`src/rtl/encoder_pkg.sv`:
```
// Shared types for the bit-scan encoder: FSM state encoding and default sizing.
package encoder_pkg;

  localparam int DEFAULT_OUT_WIDTH = 5;

  typedef enum logic {
    IDLE = 1'b0,
    EMIT = 1'b1
  } state_t;

endpackage

```
`src/rtl/find_first_set.sv`:
```
// Combinational lowest-set-bit search over the pending vector, plus a flag
// telling whether exactly one bit remains.
module find_first_set #(
  parameter int OUT_WIDTH = 5
) (
  input  logic [(1 << OUT_WIDTH)-1:0] pend,
  output logic [OUT_WIDTH-1:0]        idx,
  output logic                        one_hot
);

  localparam int N = 1 << OUT_WIDTH;

  // Scan from the top down so the lowest set bit is the last one written.
  always_comb begin
    idx = '0;
    for (int i = N - 1; i >= 0; i--) begin
      if (pend[i]) idx = OUT_WIDTH'(i);
    end
  end

  assign one_hot = (pend != '0) && ((pend & (pend - N'(1))) == '0);

endmodule

```
`src/rtl/bitscan_encoder.sv`:
```
// Accepts a request vector and emits the index of every active bit, lowest
// first, one beat per handshake; an empty vector yields a single "none" beat.
module bitscan_encoder
  import encoder_pkg::*;
#(
  parameter int OUT_WIDTH = DEFAULT_OUT_WIDTH,
  parameter int ACTIVE    = 1
) (
  input  logic                        clk,
  input  logic                        rst_n,
  input  logic                        in_valid,
  output logic                        in_ready,
  input  logic [(1 << OUT_WIDTH)-1:0] in_vec,
  output logic                        out_valid,
  input  logic                        out_ready,
  output logic [OUT_WIDTH-1:0]        out_idx,
  output logic                        out_last,
  output logic                        out_none
);

  localparam int N = 1 << OUT_WIDTH;

  state_t               state, state_nxt;
  logic [N-1:0]         pend, pend_nxt;
  logic [OUT_WIDTH-1:0] ffs_idx;
  logic                 ffs_one;
  logic                 empty;
  logic                 emit;
  logic                 last;

  find_first_set #(.OUT_WIDTH(OUT_WIDTH)) u_ffs (
    .pend    (pend),
    .idx     (ffs_idx),
    .one_hot (ffs_one)
  );

  assign emit  = (state == EMIT);
  assign empty = (pend == '0);
  // An empty capture still produces one terminating beat.
  assign last  = ffs_one || empty;

  always_ff @(posedge clk or negedge rst_n) begin
    if (!rst_n) begin
      state <= IDLE;
      pend  <= '0;
    end else begin
      state <= state_nxt;
      pend  <= pend_nxt;
    end
  end

  always_comb begin
    state_nxt = state;
    pend_nxt  = pend;
    case (state)
      IDLE: begin
        if (in_valid) begin
          pend_nxt  = (ACTIVE != 0) ? in_vec : ~in_vec;
          state_nxt = EMIT;
        end
      end
      EMIT: begin
        if (out_ready) begin
          pend_nxt = pend & ~(N'(1) << ffs_idx);
          if (last) state_nxt = IDLE;
        end
      end
      default: begin
        state_nxt = IDLE;
        pend_nxt  = '0;
      end
    endcase
  end

  assign in_ready  = (state == IDLE);
  assign out_valid = emit;
  assign out_idx   = emit ? ffs_idx : '0;
  assign out_last  = emit && last;
  assign out_none  = emit && empty;

endmodule

```
`config.mk`:
```
export PLATFORM = ihp-sg13g2
export DESIGN_NAME = bitscan_encoder
export DESIGN_NICKNAME = d
export VERILOG_FILES = /design/src/rtl/encoder_pkg.sv /design/src/rtl/find_first_set.sv /design/src/rtl/bitscan_encoder.sv
export SDC_FILE = /design/constraint.sdc
export NUM_CORES = 1
export LEC_CHECK = 0
export ABC_AREA = 1
export BUFFER_PORTS_ARGS = -buffer_cell sg13g2_buf_4
export CORE_ASPECT_RATIO = 0.5
export CORE_MARGIN = 20
export CORE_UTILIZATION = 55
export DETAILED_ROUTE_END_ITERATION = 7
export GPL_TIMING_DRIVEN = 0
export HOLD_SLACK_MARGIN = 0.03
export PLACE_DENSITY = 0.78
export SETUP_SLACK_MARGIN = 0.1
export SLEW_MARGIN = 20
export SYNTH_ARGS = -nofsm -noshare
export SYNTH_HDL_FRONTEND = slang
export SYNTH_SLANG_ARGS = --single-unit
export TNS_END_PERCENT = 5
```
`constraint.sdc`:
```
create_clock -name clk -period 3.4 [get_ports clk]
set_clock_uncertainty 0.2 [all_clocks]
set_input_delay 0.34 -clock clk [delete_from_list [all_inputs] [get_ports clk]]
set_output_delay 0.34 -clock clk [all_outputs]
set_load 0.005 [all_outputs]
```
==> results by group, run 1 <==
Clocking
  • CTS buffer count: 9
  • Clock Path Buffers: 2
  • CTS clk-pin slew, worst paths: 0.04 ns
  • # hold bufs at CTS: 0
  • Clock Latency Late Sink: 0.24 ns
  • H-tree Lvls: 3
  • Clk root buf: buf_4
  • CTS Sinks: 33
  • TritonCTS clock tree: done

Die
  • IO Count: 45
  • Die Wd: 169 µm
  • Die area: 17700 µm²
  • # Taps: 0
  • Placeable Area: 7780 µm²
  • Initial Util: 59.0%
  • Site row count: 16
  • Die Ht: 105 µm

STA
  • RSZ-0062 raised after global routing: yes
  • Fmax: 299 MHz
  • Final period util: 98.5%
  • Max-fanout violation count: 0
  • Minimum clock period: 3.35 ns
  • Final Hold Fails: 0
  • Tightest Pin Transition: 0.270 ns
  • Final setup fails: 0
  • Fin. max-slew vios: 0
  • Tightest hold margin: 0.0722 ns
  • Worst rel slew slack: 89.2%

Global route
  • Vias in the first global route: 3071
  • Total GRT Usage: 10.2%
  • GRT overflow: 0
  • First-pass GRT wire length: 19.9 mm
  • Initial antenna violation count: 0
  • Largest net degree at the start of global routing: 9

Drt
  • DRC viols: 0
  • Final wirelength: 13.3 mm
  • WL Metal4: 965 µm
  • Wire per inst: 27.9 µm
  • Metal3 Routed Length: 6.39 mm
  • Pre-antenna DRT Iters: 5
  • Vias/cell: 6.42
  • DRT Metal2 WL: 5.64 mm
  • Via count: 3062
  • Number of DRC markers in iteration 0: 268
  • Routed Antenna Nets: 0

Yosys
  • Post-synthesis cell area: 4590 µm²
  • Syn_nets: 414
  • Top cells by area, synth: dfrbpq_1 35%, o21ai_1 13%, nand2_1 11%
  • Yosys cell types: 24
  • Register area share after synthesis: 35.2%
  • Syn Inst Count: 378
  • Yosys top cell area share: 35.2%
  • Synth Register Bits: 33
  • Syn_area_per_cell: 12.2 µm²
  • Dominant cell type by area after synthesis: dfrbpq_1
  • Ys Warns: 1

Outcome
  • Status: finished clean

Worst setup path
  • R2R Setup Slk: 0.52 ns
  • Critical path arrival: 2.81 ns
  • FF-to-FF Start: pend[31]
  • Worst EP required: 2.86 ns
  • Slowest cell on the critical path: dfrbpq_2
  • Crit-path max cell delay: 0.21 ns
  • CP Class: flip-flop to primary output
  • CP startpoint kind: flip-flop
  • Kind of end point of the critical path: primary output
  • Reg2Reg Capture Point: out_valid
  • Crit path top cell by count: nand2_2
  • Crit-path max FO: 3
  • Reg2reg path depth: 41

Final layout
  • Commonest cells after routing, fill and taps aside: 65 x o21ai_1, 55 x nand2_1, 53 x buf_1, 53 x buf_4, 48 x inv_1
  • Ant diodes: 0
  • Nets: 508
  • Share of layout cells above drive strength 1: 25.8%
  • Synthesis-to-layout area growth: 25.6%
  • Leading cell type in the layout, fill and taps excluded: o21ai_1

Placed design
  • Routability cong.: 0.541
  • Hpwl dp: 10.5 mm
  • Port bufs: 44

Worst hold path
  • WHS Endpoint: pend[0]
  • Hold Path Origin: in_vec[0]
  • Hold Crit Depth: 3
  • Hold/Removal Path Class: input pin to flip-flop

Job
  • Max-cap viol count: 0
==> cell type report <==
cell class	count	area (µm²)
repair buffers	83	925
clock inverters	7	38.1
plain buffers	18	134
clock buffers	9	131
inverters	42	234
flip-flops and latches	33	1620
multi-input cells	285	2690
fillers	401	2010
==> cells in the mapped netlist (all sizes together) <==
cell type / count
nand2: 100
o21ai: 65
inv: 42
dfrbpq: 33
nand3: 30
nor2: 25
a21oi: 22
buf: 18
a21o: 16
nor2b: 8
nand4: 6
nor3: 4
nor4: 4
nand2b: 2
a22oi: 1
and3: 1
nand3b: 1
==> kinds of logic after synthesis <==
family,after synthesis,synth area share (%)
AND/OR/NAND/NOR,181,34.8
AO/OA/AOI/OAI,104,22.0
flip-flops,33,35.2
buffers and inverters,60,8.02
==> worst max path at each step <==
stage	start	end	slack, ns	cells past startpoint
2_1_floorplan	pend[31]	out_last	0.86	38
3_3_place_gp	pend[28]	out_last	0.34	26
3_5_place_dp	pend[30]	out_last	0.32	40
4_1_cts	pend[30]	out_last	0.12	41
5_1_grt	pend[29]	out_last	-0.12	41
6_report	pend[30]	out_last	0.05	42
==> per-stage QoR <==
step           setup TNS (ns)  instance area, µm²  std cells  setup WS, ns  utilization, %
2_1_floorplan               0                4590        378         0.861               -
3_3_place_gp                0                5230        422         0.341            67.3
3_5_place_dp                0                5410        446         0.319            69.5
4_1_cts                     0                5620        466         0.116            72.3
5_1_grt                -0.117                5770        477        -0.117            74.2
6_report                    0                5770        477        0.0512            74.2
==> layer usage <==
metal / up-vias / track usage (%) / part of all wire [%]
Metal5: - / 0.260 / 2.3
Metal4: 31 / 0.265 / 7.3
Metal3: 213 / 18.2 / 48
Metal2: 1354 / 22.6 / 42
Metal1: 1464 / - / -
==> repair_timing <==
action                                  CTS  global route
resized for setup                         6            18
hold endpoints to repair                  0             0
gates cloned                              0             0
setup buffers                             4            11
endpoints found under the setup margin    1             1
pin swaps                                 1             7
==> sequential cells by signal, indices dropped and copies added (netlist names) <==
| signal | flops |
|---|---|
| out_valid | 1 |
| pend | 32 |
==> critical path, delay by kind of cell, from the launching register on <==
kind / cells / cell delay (ns)
and+or+nand+nor: 38 / 2.05
buffers and inverters: 3 / 0.22
DFF: 1 / 0.21
AOI/OAI and AO/OA: 1 / 0.10
Power of run 1 is left out: the tool's default activity adds up to more than one toggle a clock period on the data nets, which glitch-free logic cannot reach.
==> inputs of run 2 (changes only) <==
--- a/config.mk
+++ b/config.mk
@@ -18,5 +18,6 @@
 export SLEW_MARGIN = 20
 export SYNTH_ARGS = -nofsm -noshare
 export SYNTH_HDL_FRONTEND = slang
+export SYNTH_HIERARCHICAL = 1
 export SYNTH_SLANG_ARGS = --single-unit
 export TNS_END_PERCENT = 5
==> run 2 against run 1 <==
Effect of this change:
- global-route usage decreased by 1.2 points
- via count decreased by 8.6%
- design area decreased by 0.38%
- worst setup slack improved by 0.59 ns
- first-iteration DRC count decreased by 30%
- utilization decreased by 2.2 points
- wire length decreased by 14%
- clock-buffer cell count unchanged
- synthesized cell count increased by 3.4%
- die area increased by 3.3%
- worst hold slack improved by 0.0099 ns
- area after synthesis increased by 4.7%
- highest routed layer unchanged
==> results by group, run 2 <==
Clocking
  • H-tree Lvls: 3
  • TritonCTS clock tree: done
  • # hold bufs at CTS: 0
  • Postcts setup bufs: 0
  • Clock Path Buffers: 2
  • CTS Sinks: 33
  • Clk root buf: buf_4
  • CTS clk-pin slew, worst paths: 0.04 ns
  • CTS buffer count: 9
  • Clock Latency Late Sink: 0.23 ns
  • CTS resizes: 0

Worst setup path
  • R2R Setup Slk: 0.65 ns
  • Crit-path max cell delay: 0.35 ns
  • Crit path top cell by count: nand2_2
  • Startpoint of the most critical setup path: pend[29]
  • CP Buf/Inv Count: 4
  • Critical path arrival: 2.67 ns
  • Reg2Reg Capture Point: pend[9]
  • Crit-path max FO: 8
  • FF-to-FF Start: pend[29]
  • Slowest cell on the critical path: nor4_1
  • Reg2reg path depth: 37
  • CP startpoint kind: flip-flop
  • CP Class: flip-flop to flip-flop
  • Worst path top cell family by delay: simple AND/OR/NAND/NOR gates
  • Worst EP required: 3.32 ns
  • Kind of end point of the critical path: flip-flop

Die
  • Die Ht: 106 µm
  • IO Count: 45
  • Die area: 18300 µm²
  • Initial Util: 60.3%
  • Die Wd: 172 µm
  • Site row count: 16
  • # Taps: 0
  • Placeable Area: 7980 µm²

Drt
  • Metal3 Routed Length: 5.90 mm
  • Final wirelength: 11.5 mm
  • Wire per inst: 24.5 µm
  • DRC viols: 0
  • Via count: 2798
  • Pre-antenna DRT Iters: 4
  • Number of DRC markers in iteration 0: 188
  • Vias/cell: 5.97
  • Routed Antenna Nets: 0
  • WL Metal4: 340 µm
  • DRT Metal2 WL: 5.22 mm

STA
  • Tightest hold margin: 0.0822 ns
  • Tightest Pin Transition: 0.434 ns
  • Fmax: 363 MHz
  • Setup TNS Final: 0 ns
  • Worst rel slew slack: 82.7%
  • Final Hold Fails: 0
  • Minimum clock period: 2.75 ns
  • Fin. max-slew vios: 0
  • RSZ-0062 raised after global routing: no
  • Max-fanout violation count: 0
  • Final period util: 81.0%
  • Final setup fails: 0

Placed design
  • Routability cong.: 0.518
  • Hpwl dp: 9.77 mm
  • Port bufs: 44

Global route
  • Vias in the first global route: 2897
  • Total GRT Usage: 9.04%
  • First-pass GRT wire length: 18.1 mm
  • Initial antenna violation count: 0
  • Largest net degree at the start of global routing: 9
  • GRT overflow: 0

Final layout
  • Commonest cells after routing, fill and taps aside: 75 x inv_1, 72 x nor2_1, 56 x buf_4
  • Register area: 1620 µm²
  • Fill count: 405
  • Nets: 500
  • Leading cell type in the layout, fill and taps excluded: inv_1
  • Most flops, register: pend
  • Share of layout cells above drive strength 1: 25.8%
  • Synthesis-to-layout area growth: 19.5%
  • Largest register FFs: 32
  • Ant diodes: 0
  • Multi-input logic area: 2380 µm²

Yosys
  • Synth Register Bits: 33
  • Syn Inst Count: 391
  • Ys Warns: 4
  • Largest family of logic cells by synthesized area: simple AND/OR/NAND/NOR gates
  • Most frequent cell after synthesis: nor2_1
  • Xor and xnor area share after synthesis: 0%
  • Post-synthesis compound-gate area fraction: 16.6%
  • Top cells by area, synth: dfrbpq_1 34%, nor2_1 11%, inv_1 7.7%
  • Simple-Gate Fraction of Synth Area: 33.0%
  • Post-synthesis mux area share: 0%
  • Post-synth top flop: dfrbpq_1
  • Dominant cell type by area after synthesis: dfrbpq_1
  • Syn_nets: 427
  • Post-synth top cells: 72 x nor2_1, 68 x inv_1, 36 x nand2_1, 33 x dfrbpq_1, 33 x o21ai_1
  • Post-synthesis cell area: 4810 µm²
  • Register area share after synthesis: 33.6%
  • Yosys top cell area share: 33.6%
  • Syn_area_per_cell: 12.3 µm²
  • Yosys cell types: 30

Worst hold path
  • Hold/Removal Path Class: input pin to flip-flop
  • Hold Path Origin: in_vec[1]
  • Hold Crit Depth: 3
  • WHS Endpoint: pend[1]

Outcome
  • Status: finished clean

Job
  • Max-cap viol count: 0
run 2: worst max-delay path by stage:
| stage | end | slack, ns | cells past startpoint |
|---|---|---|---|
| finish | pend[9] | 0.65 | 37 |
| global route | pend[9] | 0.45 | 37 |
| CTS | out_idx[0] | 0.65 | 35 |
| detailed placement | pend[9] | 0.71 | 37 |
| global placement | pend[10] | 0.96 | 36 |
| floorplan | pend[3] | 1.27 | 37 |
run 2: stage by stage:
stage | area, µm² | instances | util (%) | worst slack (ns)
2_1_floorplan | 4810 | 391 | - | 1.27
3_3_place_gp | 5450 | 435 | 68.3 | 0.959
3_5_place_dp | 5580 | 453 | 69.9 | 0.710
4_1_cts | 5750 | 469 | 72.0 | 0.653
5_1_grt | 5750 | 469 | 72.0 | 0.452
6_report | 5750 | 469 | 72.0 | 0.646
run 2: area by class of cell:
class	instances	area share, %
Multi-Input combinational cell	257	41.5
Sequential cell	33	28.1
Inverter	86	9.85
Timing Repair Buffer	62	13.4
Clock buffer	9	2.27
Clock inverter	7	0.663
Buffer	15	4.26
run 2: worst reg2reg max path: cells and delay by family, from the launching register on:
family	cells	stage delay, ns
DFF	1	0.24
AOI/OAI and AO/OA	3	0.24
and+or+nand+nor	30	1.52
buffers and inverters	4	0.40
run 2: cells by family after synthesis:
kind of cell,after synthesis
AO/OA/AOI/OAI,74
buffers and inverters,101
flip-flops,33
AND/OR/NAND/NOR,183
run 2: per-layer routing:
metal	global-route usage, %	vias up	share of wire (%)
Metal1	-	1446	-
Metal2	20.2	1250	45
Metal3	16.3	98	51
Metal4	0	4	3.0
Metal5	0	-	0.26
Power of run 2 is left out for the same reason.
